File: src/rtl/keypad_entry_ctrl_if.sv
// Keypad entry bus: scanner samples in, entry buffer / commit / event outputs back.
interface keypad_entry_ctrl_if;
  logic [3:0]  key_code;
  logic        key_valid;
  logic [15:0] disp_bcd;
  logic [2:0]  digit_cnt;
  logic [15:0] value;
  logic        value_valid;
  logic        key_evt;
  logic [3:0]  key_evt_code;
  logic        err;

  // Master drives scanner samples and observes the controller.
  modport master (
    output key_code, key_valid,
    input  disp_bcd, digit_cnt, value, value_valid, key_evt, key_evt_code, err
  );

  // Slave is the controller itself.
  modport slave (
    input  key_code, key_valid,
    output disp_bcd, digit_cnt, value, value_valid, key_evt, key_evt_code, err
  );
endinterface

File: src/rtl/keypad_entry_ctrl.sv
// Keypad entry controller: frames scanner samples, debounces frame results,
// emits one event per press and assembles up to four BCD digits for commit.
module keypad_entry_ctrl #(
  parameter int unsigned DEBOUNCE_FRAMES = 5
) (
  input logic                clk_1khz,
  input logic                rst,
  keypad_entry_ctrl_if.slave bus
);

  localparam logic [3:0] DbMax = 4'(DEBOUNCE_FRAMES);

  typedef enum logic [1:0] {StEmpty, StEntry, StFull, StCommit} state_e;

  logic [1:0]  fc_q;
  logic        hit_q;
  logic [3:0]  code_q;
  logic [4:0]  result;
  logic [4:0]  cand_q, cand_d;
  logic [3:0]  cnt_q, cnt_d;
  logic [4:0]  stable_q, stable_d;
  logic        evt_d;
  logic        key_evt_q;
  logic [3:0]  key_evt_code_q;

  state_e      state_q, state_d;
  logic [15:0] entry_q, entry_d;
  logic [2:0]  dcnt_q, dcnt_d;
  logic [15:0] value_q, value_d;
  logic        err_q, err_d;

  // Frame result includes the sample taken in the frame's last cycle.
  always_comb begin
    result = {hit_q | bus.key_valid, bus.key_valid ? bus.key_code : code_q};
  end

  // Debounce: count identical frame results, promote candidate once stable long enough.
  always_comb begin
    cand_d   = cand_q;
    cnt_d    = cnt_q;
    stable_d = stable_q;
    evt_d    = 1'b0;
    if (fc_q == 2'd3) begin
      if (result == cand_q) begin
        if (cnt_q < DbMax) cnt_d = cnt_q + 4'd1;
      end else begin
        cand_d = result;
        cnt_d  = 4'd1;
      end
      if (cnt_d == DbMax && cand_d != stable_q) begin
        stable_d = cand_d;
        evt_d    = cand_d[4];  // releases update stable silently
      end
    end
  end

  // Frame accumulation, debounce state and registered press event.
  always_ff @(posedge clk_1khz) begin
    if (rst) begin
      fc_q           <= 2'd0;
      hit_q          <= 1'b0;
      code_q         <= 4'd0;
      cand_q         <= 5'd0;
      cnt_q          <= 4'd0;
      stable_q       <= 5'd0;
      key_evt_q      <= 1'b0;
      key_evt_code_q <= 4'd0;
    end else begin
      fc_q <= fc_q + 2'd1;
      if (fc_q == 2'd3) begin
        hit_q  <= 1'b0;
        code_q <= 4'd0;
      end else if (bus.key_valid) begin
        hit_q  <= 1'b1;
        code_q <= bus.key_code;
      end
      cand_q    <= cand_d;
      cnt_q     <= cnt_d;
      stable_q  <= stable_d;
      key_evt_q <= evt_d;
      if (evt_d) key_evt_code_q <= cand_d[3:0];
    end
  end

  // Entry FSM: reacts to the press event in the cycle it is high.
  always_comb begin
    state_d = state_q;
    entry_d = entry_q;
    dcnt_d  = dcnt_q;
    value_d = value_q;
    err_d   = 1'b0;
    if (state_q == StCommit) begin
      entry_d = 16'd0;
      dcnt_d  = 3'd0;
      state_d = StEmpty;
    end else if (key_evt_q) begin
      if (key_evt_code_q <= 4'd9) begin
        if (state_q == StFull) begin
          err_d = 1'b1;
        end else begin
          entry_d = {entry_q[11:0], key_evt_code_q};
          dcnt_d  = dcnt_q + 3'd1;
          state_d = (dcnt_q == 3'd3) ? StFull : StEntry;
        end
      end else if (key_evt_code_q == 4'd10) begin
        if (state_q == StEmpty) begin
          err_d = 1'b1;
        end else begin
          entry_d = {4'd0, entry_q[15:4]};
          dcnt_d  = dcnt_q - 3'd1;
          state_d = (dcnt_q == 3'd1) ? StEmpty : StEntry;
        end
      end else if (key_evt_code_q == 4'd11) begin
        entry_d = 16'd0;
        dcnt_d  = 3'd0;
        state_d = StEmpty;
      end else if (key_evt_code_q == 4'd15) begin
        if (state_q == StEmpty) begin
          err_d = 1'b1;
        end else begin
          value_d = entry_q;
          state_d = StCommit;
        end
      end
    end
  end

  // Entry FSM state and output registers.
  always_ff @(posedge clk_1khz) begin
    if (rst) begin
      state_q <= StEmpty;
      entry_q <= 16'd0;
      dcnt_q  <= 3'd0;
      value_q <= 16'd0;
      err_q   <= 1'b0;
    end else begin
      state_q <= state_d;
      entry_q <= entry_d;
      dcnt_q  <= dcnt_d;
      value_q <= value_d;
      err_q   <= err_d;
    end
  end

  // Output mapping onto the bus.
  always_comb begin
    bus.disp_bcd     = entry_q;
    bus.digit_cnt    = dcnt_q;
    bus.value        = value_q;
    bus.value_valid  = (state_q == StCommit);
    bus.key_evt      = key_evt_q;
    bus.key_evt_code = key_evt_code_q;
    bus.err          = err_q;
  end

endmodule
File: src/flat_wrapper.sv
// flat-port wrapper written by rule: the top's interface ports become plain ports
module keypad_entry_ctrl_flat 
#(
  parameter int unsigned DEBOUNCE_FRAMES = 5
)
  (clk_1khz, rst, bus_key_code, bus_key_valid, bus_disp_bcd, bus_digit_cnt, bus_value, bus_value_valid, bus_key_evt, bus_key_evt_code, bus_err);
  keypad_entry_ctrl_if bus_i ();
  input logic clk_1khz;
  input logic rst;
  input wire logic [$bits(bus_i.key_code)-1:0] bus_key_code;
  input wire logic [$bits(bus_i.key_valid)-1:0] bus_key_valid;
  output wire logic [$bits(bus_i.disp_bcd)-1:0] bus_disp_bcd;
  output wire logic [$bits(bus_i.digit_cnt)-1:0] bus_digit_cnt;
  output wire logic [$bits(bus_i.value)-1:0] bus_value;
  output wire logic [$bits(bus_i.value_valid)-1:0] bus_value_valid;
  output wire logic [$bits(bus_i.key_evt)-1:0] bus_key_evt;
  output wire logic [$bits(bus_i.key_evt_code)-1:0] bus_key_evt_code;
  output wire logic [$bits(bus_i.err)-1:0] bus_err;
  assign bus_i.key_code = bus_key_code;
  assign bus_i.key_valid = bus_key_valid;
  assign bus_disp_bcd = bus_i.disp_bcd;
  assign bus_digit_cnt = bus_i.digit_cnt;
  assign bus_value = bus_i.value;
  assign bus_value_valid = bus_i.value_valid;
  assign bus_key_evt = bus_i.key_evt;
  assign bus_key_evt_code = bus_i.key_evt_code;
  assign bus_err = bus_i.err;
  keypad_entry_ctrl #(.DEBOUNCE_FRAMES(DEBOUNCE_FRAMES)) u_core (.clk_1khz(clk_1khz), .rst(rst), .bus(bus_i));
endmodule
File: config.mk
export PLATFORM = ihp-sg13g2
export DESIGN_NAME = keypad_entry_ctrl_flat
export DESIGN_NICKNAME = d
export VERILOG_FILES = /design/src/rtl/keypad_entry_ctrl_if.sv /design/src/rtl/keypad_entry_ctrl.sv /design/src/flat_wrapper.sv
export SDC_FILE = /design/constraint.sdc
export NUM_CORES = 1
export LEC_CHECK = 0
export BUFFER_PORTS_ARGS = -buffer_cell sg13g2_buf_4
export CAP_MARGIN = 10
export CORE_MARGIN = 20
export CORE_UTILIZATION = 41
export DETAILED_ROUTE_END_ITERATION = 7
export SLEW_MARGIN = 20
export SYNTH_ARGS = -nofsm -noshare
export SYNTH_HDL_FRONTEND = slang
export SYNTH_SLANG_ARGS = --single-unit
export TNS_END_PERCENT = 100
File: constraint.sdc
create_clock -name clk_1khz -period 1.3 [get_ports clk_1khz]
set_input_delay 0.13 -clock clk_1khz [delete_from_list [all_inputs] [get_ports clk_1khz]]
set_output_delay 0.13 -clock clk_1khz [all_outputs]
set_load 0.01 [all_outputs]
## Word level (Yosys, flattened, before mapping)

Index checks and enable logic that the tools add are counted.

- $add $sub $neg: 4
- Reductions and logical operators: 11
- Equality and inequality tests: 14
- $lt $le $gt $ge: 2
- Bitwise logic cells: 7
- Muxes and demuxes: 34

Operators with widths:

| kind | count |
|---|---|
| $mux W16 | 5 |
| $mux W4 | 5 |
| $mux W2 | 8 |
| $mux W3 | 5 |
| $eq A4 B4 Y1 const B | 3 |
| $mux W5 | 2 |
| $mux W1 | 9 |
| $reduce_and A7 Y1 | 1 |
| $eq A2 B2 Y1 const B | 3 |
| $ne A3 B2 Y1 const B | 2 |
| $not A1 Y1 | 6 |
| $eq A5 B5 Y1 | 1 |
| $ne A5 B5 Y1 | 1 |
| $reduce_and A5 Y1 | 1 |
| $add A4 B1 Y4 const B | 1 |
| $eq A4 B3 Y1 const B | 1 |
| $le A4 B4 Y1 const B | 1 |
| $lt A4 B3 Y1 const B | 1 |
| $reduce_and A4 Y1 | 1 |
| $reduce_bool A4 Y1 | 1 |
| $reduce_or A2 Y1 | 2 |
| $add A3 B1 Y3 const B | 1 |
| $eq A3 B1 Y1 const B | 1 |
| $eq A3 B2 Y1 const B | 1 |
| other kinds (9) | 9 |

- Register bits: 64
- Input port bits: 7
- Output and inout port bits: 42
- Word-level logic and storage cells: 86

## Longest topological paths before layout

Gate-level depths: netlist of run 1.

- Word-level depth: 8
- Depth in mapped cells: 9
- Depth with buffers taken out: 6

## Worst setup path after synthesis of run 1

No wires, ideal clock.

- Path kind: register to register
- From: reg u_core.key_evt_code_q[1] (netlist: u_core.bus.key_evt_code[1])
- To: reg u_core.dcnt_q[1] (netlist: u_core.bus.digit_cnt[1])
- Data arrival time: 1153 ps
- Stages on the path, launching flop included: 9
- Path slack: 21 ps
- Required time: 1174 ps
- Library setup time: 126 ps
- Cell sequence: dfrbpq_1 buf_8 o21ai_1 and2_1 o21ai_1 and3_1 buf_8 mux2_1 a21oi_1

- Longest elaborated chain between the ends: 3
- Elaborated cells on any way between the ends: 9
- Those cells by class: 1 x order compare; 4 x eq/ne; 2 x mux; 2 x reduce/logical

RTL lines:

| item | line | source |
|---|---|---|
| start: declaration | keypad_entry_ctrl.sv:24 | `logic [3:0] key_evt_code_q;` |
| start signal: assignment | keypad_entry_ctrl.sv:81 | `if (evt_d) key_evt_code_q <= cand_d[3:0];` |
| $le A4 B4 Y1 (tied with other cells) | keypad_entry_ctrl.sv:97 | `if (key_evt_code_q <= 4'd9) begin` |
| $ne A3 B2 Y1 (no source line) (tied with other cells) | n/a |  |
| $reduce_and A4 Y1 (no source line) / $mux W3 (equally long branches) | n/a |  |
| end signal: assignment | keypad_entry_ctrl.sv:139 | `dcnt_q <= dcnt_d;` |
| end: declaration | keypad_entry_ctrl.sv:28 | `logic [2:0] dcnt_q, dcnt_d;` |

Parallel ways exist; a longest one is shown, timed or not.
A chain may end at the register's enable or synchronous reset.

## Worst setup path in the final report of run 1

- From: reg u_core.hit_q
- To: reg u_core.key_evt_code_q[2] (netlist: u_core.bus.key_evt_code[2])

- Longest elaborated chain between the ends: 8
- Elaborated cells on any way between the ends: 12
- Those cells by class: 3 x eq/ne; 7 x mux; 1 x bitwise; 1 x reduce/logical

RTL lines:

| item | line | source |
|---|---|---|
| start: declaration | keypad_entry_ctrl.sv:16 | `logic hit_q;` |
| start signal: assignment | keypad_entry_ctrl.sv:61 | `hit_q <= 1'b0;` |
| start signal: assignment | keypad_entry_ctrl.sv:71 | `hit_q <= 1'b0;` |
| start signal: assignment | keypad_entry_ctrl.sv:74 | `hit_q <= 1'b1;` |
| $or A1 B1 Y1 * | keypad_entry_ctrl.sv:34 | `result = {hit_q \| bus.key_valid, bus.key_valid ? bus.key_code : code_q};` |
| $eq A5 B5 Y1 | keypad_entry_ctrl.sv:44 | `if (result == cand_q) begin` |
| $mux W5 / $mux W4 (equally long branches) | keypad_entry_ctrl.sv:44 |  |
| $mux W5 / $mux W4 (equally long branches) | keypad_entry_ctrl.sv:43 | `if (fc_q == 2'd3) begin` |
| $ne A5 B5 Y1 / $eq A4 B3 Y1 (equally long branches) | keypad_entry_ctrl.sv:50 | `if (cnt_d == DbMax && cand_d != stable_q) begin` |
| $logic_and A1 B1 Y1 | keypad_entry_ctrl.sv:50 |  |
| $mux W1 | keypad_entry_ctrl.sv:50 |  |
| $mux W1 | keypad_entry_ctrl.sv:43 |  |

Every way passes the cells marked *; elsewhere a longest branch is shown, timed or not. The select of a mux whose other input is x is not followed.

==> flow_summary_export.csv, run 1 <==
group,metric,value,unit
outcome,status,"finished with violations",
outcome,violations,"max-fanout violations",
worst_setup_path,crit_slowest_cell,"or3_1",
synthesis,synth.avg_cell_area,16.9,sq um
detailed_routing,wl_per_cell,22.1,um
detailed_routing,drc,0,
clock_tree,tritoncts,"done",
worst_setup_path,crit_fanout,6,
global_routing,antenna_found_initial,0,
synthesis,ys_ff_latch,64,
worst_setup_path,regToRegEndpoint,"u_core.bus.key_evt_code[2]",
detailed_routing,wl_metal2,5780,um
global_routing,grt-ovfl-total,0,
placement,hpwl,8930,um
worst_setup_path,crit_top_cell,"or3_1",
placement,gp_congestion,0.487,
detailed_routing,drtIter0Drc,153,
sta,skew,0.00614,ns
worst_setup_path,crit_path_end_kind,"flip-flop",
global_routing,grt_use_total,6.11,%
sta,finalMaxSlewViolations,0,
synthesis,yosysSeqAreaShare,52.4,%
synthesis,synth_cell_types,33,
sta,setup_violations,0,
power,power_density,565,nW/um^2
detailed_routing,dr_wl_metal3,5060,um
floorplan,core,14100,sq um
floorplan,rows,31,
clock_tree,cts.sinks,64,
worst_setup_path,arrival,1.43,ns
final_layout,layout_common_cells,"dfrbpq_1 (64), tiehi (64), buf_4 (51)",
worst_setup_path,r2r_slack,0.08,ns
floorplan,ios,49,
power,p_total,4.31,mW
final_layout,area_growth,27.5,%
final_layout,nets,512,
synthesis,yosys_warnings,1,
detailed_routing,drt-pass1-iter-count,4,
worst_setup_path,critPathKind,"reg -> reg",
sta,fin_hold_ws,0.0578,ns
clock_tree,cts_htree_levels,4,
floorplan,die_x,161,um
sta,tightest_slew,0.231,ns
synthesis,netlist_instances,354,
floorplan,num_tap_cells,0,
sta,drv_fanout,1,
detailed_routing,vias,2769,
worst_setup_path,ff2ff_path_depth,6,
global_routing,grt_max_degree,17,
floorplan,die_area,25900,sq um
detailed_routing,routed_wl,11100,um
power,p_leak,447,nW
sta,post-route-period-util,94.1,%
power,ir_drop,0.00553,V
worst_setup_path,slowest_delay,0.23,ns
placement,dpl_cell_area,7220,sq um
worst_setup_path,worstReg2RegStart,"u_core.hit_q",
placement,io_buffers,48,
synthesis,synth_mux_area_share,4.58,%
detailed_routing,top_layer,"Metal5",
synthesis,synth_comb_area_leader,"simple AND/OR/NAND/NOR gates",
final_layout,fill_cells,794,
floorplan,start_util,42.4,%
worst_setup_path,worstSetupStartpointType,"flip-flop",
worst_hold_path,hold_end,"u_core.code_q[3]",
floorplan,die_y,161,um
clock_tree,clk_pin_slew,0.03,ns
synthesis,synth_area,5990,sq um
sta,slew_headroom,90.8,%
worst_hold_path,holdPathStages,3,
global_routing,grt_pass1_wl,17900,um
worst_setup_path,worst-path-buf-inv,0,
synthesis,synth_xor_area_share,3.64,%
worst_setup_path,critPathRequiredTime,1.51,ns
worst_setup_path,cpLargestDelayFamily,"simple AND/OR/NAND/NOR gates",
final_layout,postLayoutCellArea,7630,sq um
final_layout,antenna_cells,0,
run,max-cap-violations,0,
worst_setup_path,path_cells,"xor2_1 -> nor3_1 -> o21ai_1 -> or3_1 -> or3_1 -> mux2_1",
clock_tree,clock_path_buffers,2,
sta,hold_viol_final,0,
sta,layout_min_cycle_time,1.22,ns
detailed_routing,drtAntennaViolNets,0,
synthesis,synth_compound_area_share,11.1,%
worst_hold_path,hp-class,"in -> reg",
detailed_routing,wl_metal4,271,um
sta,fmax,817,MHz
worst_hold_path,worstHoldStart,"bus_key_code[3]",
synthesis,yosys.area_share.simple,21.8,%
global_routing,grt_pass1_vias,2866,
clock_tree,cts_buffers,17,
final_layout,finish.utilization,54.1,%
clock_tree,clk_latency,0.33,ns
final_layout,drive_gt1_share,16.1,%
clock_tree,root_buffer,"buf_4",
detailed_routing,avgViaCountPerCell,5.50,
clock_tree,hold_buffers,0,
-- worst min-delay path: stages --
cell and delay (ns):
buf_4 0.06, a21oi_1 0.11, nor3_1 0.04
-- layout make-up --
class                      count  area, sq um  area share, %
clock buffer                  17          392           5.13
inverter                      14         76.2          0.998
multi-input combinational    249         2470           32.3
sequential                    64         3140           41.1
tie                           64          464           6.09
timing repair buffer          95         1100           14.4
-- routing by layer --
layer   up-vias  global-route usage, %
Metal5        -                      0
Metal1     1493                      -
Metal4        2                      0
Metal2     1209                   14.9
Metal3       65                   10.1
-- kinds of logic after synthesis --
kind of cell	Yosys count
other	1
and+or+nand+nor	155
xor gates and xnor gates	15
AOI/OAI and AO/OA	64
DFF	64
buffers and inverters	40
muxes	15
-- cell usage after synthesis, drive strengths merged --
library cell | instances | share of area [%]
xnor2 | 11 | 2.7
nor2 | 39 | 4.7
or3 | 3 | 0.64
and4 | 1 | 0.24
and2 | 6 | 0.91
xor2 | 4 | 0.97
a21o | 1 | 0.21
dfrbpq | 64 | 52
or2 | 3 | 0.45
nand4 | 2 | 0.36
nand2 | 46 | 5.6
nor4 | 2 | 0.36
a21oi | 35 | 5.4
inv | 14 | 1.3
a221oi | 13 | 3.2
o21ai | 13 | 2.0
nand3 | 11 | 1.7
mux2 | 15 | 4.6
nor3 | 25 | 3.9
nor2b | 8 | 1.2
buf | 26 | 5.1
or4 | 1 | 0.24
and3 | 3 | 0.64
a22oi | 2 | 0.36
tiehi | 1 | 0.12
nand2b | 3 | 0.45
nand3b | 2 | 0.42
-- worst max-delay path by stage --
stage / start / end / slack, ns / cells past startpoint
floorplan: u_core.bus.key_evt_code[1] / u_core.bus.digit_cnt[1] / 0.02 / 8
global placement: bus_key_valid / u_core.stable_q[0] / 0.04 / 8
detailed placement: bus_key_valid / u_core.stable_q[0] / -0.02 / 8
CTS: u_core.bus.key_evt_code[1] / u_core.bus.value[2] / 0.03 / 7
global route: u_core.code_q[3] / u_core.stable_q[0] / -0.008 / 7
finish: u_core.hit_q / u_core.bus.key_evt_code[2] / 0.08 / 6
-- per-stage QoR --
stage	TNS (ns)	std cells	setup slack, ns
floorplan	0	417	0.0210
global placement	0	485	0.0377
detailed placement	-0.0365	485	-0.0185
CTS	0	502	0.0317
global route	-0.0136	503	-0.00755
finish	0	503	0.0763
-- power by group --
part | total (mW) | switching (mW) | internal, mW
logic | 0.159 | 0.0948 | 0.0643
registers | 2.71 | 0.0144 | 2.70
clock network | 1.44 | 0.519 | 0.924
-- flip-flops by register name (all words and copies together) (netlist names), 2 cells and up --
signal	cells
u_core.bus.disp_bcd	16
u_core.cnt_q	4
u_core.cand_q	5
u_core.bus.key_evt_code	4
u_core.bus.digit_cnt	3
u_core.bus.value	16
u_core.stable_q	5
u_core.fc_q	2
u_core.code_q	4
u_core.state_q	2
-- what timing repair did --
action	in CTS	in global routing
hold endpoints to repair	0	0
resized for setup	0	6
endpoints found under the setup margin	0	29
setup buffers	0	1
Note: power is estimated with default switching activity, not from simulation.
==> run 2: changes to the inputs <==
- CORE_UTILIZATION: 41 -> 37
==> run 2 against run 1 <==
  * The flow still finishes with violations (max-fanout violations)
  * Global-route usage decreased by 0.63 points
  * Count of clock-buffer cells in the layout unchanged
  * Non-clock buffer count unchanged
  * Sequential power about the same
  * Die area increased by 8.1%
  * Maximum frequency increased by 0.63%
  * Clock skew decreased by 0.0031 ns
  * Largest power group unchanged
==> flow_summary_export.csv, run 2 (synthesized netlist as in run 1, its figures left out) <==
group,metric,value,unit
sta,skew,0.00305,ns
sta,setup_tns,0,ns
placement,io_buffers,48,
detailed_routing,drc,0,
floorplan,ios,49,
power,ir_drop,0.00785,V
global_routing,grt-ovfl-total,0,
floorplan,start_util,39.1,%
outcome,violations,"max-fanout violations",
worst_hold_path,hold_end,"u_core.code_q[3]",
detailed_routing,wl_per_cell,22.0,um
final_layout,nets,512,
sta,post-route-period-util,93.5,%
clock_tree,root_buffer,"buf_4",
floorplan,die_y,167,um
clock_tree,cts.sinks,64,
placement,pre_cts_ws,0.00820,ns
sta,fmax,822,MHz
floorplan,num_tap_cells,0,
power,power_density,562,nW/um^2
sta,grt_setup_unrepaired,"no",
detailed_routing,avgViaCountPerCell,5.45,
global_routing,grt_pass1_wl,17700,um
global_routing,grt_pass1_vias,2866,
sta,tightest_slew,0.183,ns
clock_tree,cts_htree_levels,4,
outcome,status,"finished with violations",
final_layout,multiInputGateArea,2470,sq um
sta,finalMaxSlewViolations,0,
detailed_routing,wl_metal2,6000,um
worst_setup_path,ff2ff_path_depth,9,
placement,hpwl,8830,um
clock_tree,tritoncts,"done",
detailed_routing,wl_metal4,202,um
clock_tree,clock_path_buffers,2,
final_layout,drive_gt1_share,17.5,%
final_layout,layout_commonest_cell,"tiehi",
worst_setup_path,regToRegEndpoint,"u_core.bus.disp_bcd[3]",
worst_setup_path,critPathRequiredTime,1.50,ns
run,max-cap-violations,0,
detailed_routing,drtIter0Drc,162,
detailed_routing,drtAntennaViolNets,0,
sta,setup_violations,0,
global_routing,grt_max_degree,17,
placement,gp_congestion,0.485,
final_layout,layout_common_cells,"tiehi (64), dfrbpq_1 (63), buf_4 (52)",
clock_tree,cts_buffers,17,
sta,layout_min_cycle_time,1.22,ns
detailed_routing,drt-pass1-iter-count,4,
floorplan,rows,32,
detailed_routing,vias,2743,
detailed_routing,dr_wl_metal3,4880,um
final_layout,antenna_cells,0,
worst_hold_path,worstHoldStart,"bus_key_code[3]",
sta,drv_fanout,1,
worst_setup_path,arrival,1.41,ns
final_layout,fill_cells,907,
clock_tree,clk_pin_slew,0.03,ns
worst_hold_path,hp-class,"in -> reg",
worst_setup_path,critPathKind,"reg -> reg",
worst_setup_path,worstSetupStartpointType,"flip-flop",
global_routing,grt_use_total,5.48,%
power,p_leak,517,nW
worst_setup_path,r2r_slack,0.08,ns
floorplan,die_x,167,um
sta,fin_ws,0.0839,ns
final_layout,area_growth,27.9,%
worst_setup_path,worstReg2RegStart,"u_core.bus.key_evt_code[2]",
global_routing,antenna_found_initial,0,
floorplan,die_area,28000,sq um
floorplan,core,15300,sq um
detailed_routing,routed_wl,11100,um
worst_hold_path,holdPathStages,3,
worst_setup_path,crit_path_end_kind,"flip-flop",
clock_tree,clk_latency,0.32,ns
worst_setup_path,crit_fanout,8,
final_layout,regArea,3140,sq um
sta,slew_headroom,92.7,%
sta,hold_viol_final,0,
## run 2: per-layer routing
layer | vias up | track usage, % | share of wire, %
Metal1 | 1497 | - | -
Metal2 | 1196 | 13.5 | 54
Metal3 | 50 | 8.98 | 44
Metal4 | 0 | 0 | 1.8
Metal5 | - | 0 | 0
## run 2: metrics by stage
| step | hold slack, ns | utilization, % | instance area (sq um) | std cells | power, mW |
|---|---|---|---|---|---|
| floorplan | 0.269 | - | 6440 | 417 | 2.85 |
| global placement | 0.285 | 47.0 | 7210 | 483 | 2.89 |
| detailed placement | 0.293 | 47.0 | 7210 | 483 | 2.89 |
| CTS | 0.0629 | 49.7 | 7620 | 501 | 4.34 |
| global route | 0.0862 | 50.0 | 7660 | 503 | 4.44 |
| finish | 0.0654 | 50.0 | 7660 | 503 | 4.31 |
## run 2: repair_timing
item,4_1_cts,5_1_grt
endpoints found under the setup margin,0,33
setup buffers,0,2
resized for setup,0,13
hold endpoints to repair,2,0
hold buffers,1,0
## run 2: area by class of cell
type                            count  area share [%]
Sequential cell                    64            41.0
Timing Repair Buffer               95            14.6
Tie cell                           64            6.06
Multi-Input combinational cell    249            32.2
Inverter                           14            1.02
Clock buffer                       17            5.12
## run 2: critical path: stages (launching register included)
cell	delay [ns]
dfrbpq_1	0.22
o21ai_1	0.09
and2_1	0.10
o21ai_1	0.13
buf_1	0.11
nand3_1	0.09
buf_2	0.14
buf_1	0.09
nand2_1	0.05
a21oi_1	0.07
## run 2: power by group
group          internal, mW  switching (mW)
Clock                 0.923           0.515
Sequential             2.70          0.0136
Combinational        0.0622          0.0938
## run 2: how the worst max path moves through the flow
stage / slack (ns) / endpoint / startpoint
5_1_grt: 0.002 / u_core.bus.disp_bcd[1] / u_core.bus.key_evt_code[3]
2_1_floorplan: 0.02 / u_core.bus.digit_cnt[1] / u_core.bus.key_evt_code[1]
3_3_place_gp: 0.04 / u_core.bus.disp_bcd[13] / u_core.bus.key_evt_code[2]
4_1_cts: 0.008 / u_core.bus.disp_bcd[13] / u_core.bus.key_evt_code[2]
3_5_place_dp: 0.008 / u_core.stable_q[0] / bus_key_valid
6_report: 0.08 / u_core.bus.disp_bcd[3] / u_core.bus.key_evt_code[2]
==> run 3: changes to the inputs <==
--- a/config.mk
+++ b/config.mk
@@ -7,4 +7,5 @@
 export LEC_CHECK = 0
+export ABC_AREA = 1
 export BUFFER_PORTS_ARGS = -buffer_cell sg13g2_buf_4
-export CAP_MARGIN = 10
+export CAP_MARGIN = 20
 export CORE_MARGIN = 20
--- a/constraint.sdc
+++ b/constraint.sdc
@@ -3,2 +3,2 @@
 set_output_delay 0.13 -clock clk_1khz [all_outputs]
-set_load 0.01 [all_outputs]
+set_load 0.02 [all_outputs]
==> run 3 against run 2 <==
  * The run still ends with max-fanout violations unresolved
  * Clock skew grew 0.0059 ns
  * Global-route usage grew 0.36 points
  * Utilization grew 0.12 points
  * Sequential share of layout area grew 0.67 points
  * Worst hold slack gained 0.036 ns
  * Register-to-register slack gained 0.03 ns
  * Synthesized area shrank 4.0%
  * Maximum frequency grew 2.7%
  * Combinational power shrank 6%
  * Non-clock buffer count shrank 8
  * Setup slack gained 0.032 ns
  * Critical endpoint is now u_core.bus.disp_bcd[6]
==> flow_summary_export.csv, run 3 <==
group,metric,value,unit
outcome,status,"finished with violations",
outcome,violations,"max-fanout violations",
synthesis,synth_area_leaders,"dfrbpq_1 (55%), a21oi_1 (8.1%), o21ai_1 (6.2%)",
clock_tree,post-cts-setup-buffers,0,
worst_setup_path,path_cells,"nand2_1 -> nand2_1 -> a21oi_1 -> o21ai_1 -> nand2_1 -> nor2_2 -> buf_4 -> buf_8 -> o21ai_1 -> a21oi_1",
clock_tree,clock_path_buffers,2,
clock_tree,root_buffer,"buf_4",
worst_setup_path,critPathRequiredTime,1.50,ns
floorplan,core,15000,sq um
floorplan,ios,49,
sta,layout_min_cycle_time,1.18,ns
synthesis,synth_flop_cell,"dfrbpq_1",
global_routing,grt_use_total,5.84,%
worst_setup_path,slowest_delay,0.22,ns
detailed_routing,drtAntennaViolNets,0,
final_layout,finish.utilization,50.1,%
worst_setup_path,crit_path_end_kind,"flip-flop",
synthesis,yosys_warnings,1,
power,p_int,3.66,mW
synthesis,synth_comb_area_leader,"simple AND/OR/NAND/NOR gates",
worst_setup_path,crit_top_cell,"nand2_1",
detailed_routing,vias,2785,
synthesis,yosysMostFrequentCell,"dfrbpq_1",
power,power_frac_seq,62.7,%
power,switching_power,636,uW
detailed_routing,drtIter0Drc,120,
synthesis,yosys.area.top_type,"dfrbpq_1",
power,p_sw_share,14.8,%
worst_setup_path,ff2ff_path_depth,10,
sta,fin_hold_ws,0.102,ns
worst_setup_path,crit_fanout,8,
power,p_leak,504,nW
sta,setup_tns,0,ns
detailed_routing,drt-pass1-iter-count,4,
placement,gp_congestion,0.492,
clock_tree,clk_pin_slew,0.03,ns
sta,slew_headroom,91.8,%
detailed_routing,wl_metal2,5930,um
clock_tree,clk_latency,0.34,ns
floorplan,die_area,27100,sq um
synthesis,synth.avg_cell_area,15.4,sq um
synthesis,synth_compound_area_share,16.9,%
sta,setup_violations,0,
clock_tree,cts.sinks,64,
worst_setup_path,crit_slowest_cell,"dfrbpq_1",
global_routing,antenna_found_initial,0,
final_layout,antenna_cells,0,
worst_setup_path,critPathKind,"reg -> reg",
clock_tree,cts_htree_levels,4,
synthesis,synth_mux_area_share,0,%
sta,grt_setup_unrepaired,"no",
floorplan,die_y,165,um
worst_hold_path,hp-class,"in -> reg",
detailed_routing,routed_wl,11100,um
synthesis,ys_ff_latch,64,
synthesis,yosysSeqAreaShare,54.6,%
power,ir_drop,0.00644,V
synthesis,yosys.area_share.simple,20.0,%
sta,post-route-period-util,91.1,%
detailed_routing,wl_metal4,179,um
detailed_routing,avgViaCountPerCell,5.30,
final_layout,drive_gt1_share,18.1,%
power,power_density,570,nW/um^2
clock_tree,tritoncts,"done",
placement,hpwl,8680,um
synthesis,synth_area,5740,sq um
placement,pre_cts_ws,0.0296,ns
worst_setup_path,critical_path_cell_count,10,
floorplan,start_util,38.2,%
sta,hold_viol_final,0,
synthesis,netlist_instances,373,
detailed_routing,wl_per_cell,21.1,um
power,pwr-share-comb,3.4,%
floorplan,die_x,165,um
detailed_routing,drc,0,
worst_setup_path,arrival,1.39,ns
global_routing,grt_pass1_vias,2871,
final_layout,area_growth,31.1,%
sta,drv_fanout,1,
placement,io_buffers,48,
sta,tightest_slew,0.205,ns
synthesis,synth_top_area_share,54.6,%
synthesis,synth_xor_area_share,1.77,%
floorplan,rows,32,
floorplan,num_tap_cells,0,
run,max-cap-violations,0,
sta,finalMaxSlewViolations,0,
detailed_routing,dr_wl_metal3,4950,um
sta,fmax,845,MHz
worst_setup_path,worst-path-buf-inv,2,
sta,fin_ws,0.116,ns
worst_hold_path,holdPathStages,3,
final_layout,layout_common_cells,"dfrbpq_1 (64), tiehi (64), a21oi_1 (51), buf_4 (51), inv_1 (46)",
power,power.share.clock,33.9,%
global_routing,grt-ovfl-total,0,
worst_setup_path,cpLargestDelayFamily,"simple AND/OR/NAND/NOR gates",
global_routing,grt_pass1_wl,17700,um
final_layout,nets,534,
clock_tree,cts_buffers,17,
global_routing,grt_max_degree,17,
synthesis,synthTopCellsByCount,"dfrbpq_1 (64), a21oi_1 (51), inv_1 (46), nand2_1 (41), o21ai_1 (39)",
sta,skew,0.00895,ns
synthesis,synth_cell_types,22,
worst_setup_path,worstSetupStartpointType,"flip-flop",
[run 3: changes by cell type after synthesis, moves of 8 or more]
cell,before,now
a221oi_1,13,0
nor3_1,24,6
mux2_1,14,0
nand2_2,0,16
xnor2_1,11,3
inv_1,14,46
a22oi_1,2,14
o21ai_1,13,39
a21oi_1,34,51
[run 3: layout make-up]
type / instances / area [sq um]
flip-flops and latches: 64 / 3140
repair buffers: 87 / 1040
multi-input cells: 246 / 2230
fillers: 918 / 7510
clock buffers: 17 / 392
inverters: 47 / 269
tie cells: 64 / 464
[run 3: cells by family (layout without fill, tap and decap cells)]
logic type      Yosys count  in the layout
simple gates            135            135
other cells               1             64
flops                    64             64
xor+xnor                  7              7
compound gates          104            104
buf+inv                  62            151
[run 3: worst register-to-register path: stages (launching register included)]
cell and delay [ns]:
dfrbpq_1 0.22, nand2_1 0.09, nand2_1 0.06, a21oi_1 0.07, o21ai_1 0.06, nand2_1 0.11
nor2_2 0.08, buf_4 0.13, buf_8 0.09, o21ai_1 0.06, a21oi_1 0.08
[run 3: path summary, 6_finish.rpt]
| path | startpoint | to | slack, ns |
|---|---|---|---|
| setup / recovery | u_core.bus.key_evt_code[3] | u_core.bus.disp_bcd[6] | 0.12 |
| hold / removal | bus_key_valid | u_core.hit_q | 0.10 |
| setup reg to reg | u_core.bus.key_evt_code[3] | u_core.bus.disp_bcd[6] | 0.12 |
| hold reg to reg | u_core.fc_q[0] | u_core.fc_q[0] | 0.27 |
[run 3: what timing repair did]
item	in CTS	in global routing
hold buffers	1	0
gates resized for setup	0	5
endpoints found under the hold margin	2	0
endpoints found under the setup margin	0	14
[run 3: metrics by stage]
| stage | total power [mW] | cells | instance area, sq um |
|---|---|---|---|
| floorplan | 2.82 | 436 | 6200 |
| global placement | 2.86 | 507 | 7110 |
| detailed placement | 2.86 | 507 | 7110 |
| CTS | 4.32 | 525 | 7510 |
| global route | 4.43 | 525 | 7530 |
| finish | 4.30 | 525 | 7530 |
[run 3: power by group through the flow]
stage          clock [mW]  sequential (mW)  combinational [mW]
3_3_place_gp            0             2.72               0.140
2_1_floorplan           0             2.72               0.102
3_5_place_dp            0             2.72               0.142
4_1_cts              1.49             2.69               0.145
6_report             1.45             2.69               0.147
5_1_grt              1.57             2.69               0.167
[run 3: layer usage]
layer   track usage [%]  part of all wire, %
Metal5                0                    0
Metal2             14.3                   54
Metal4           0.0510                  1.6
Metal3             9.53                   45
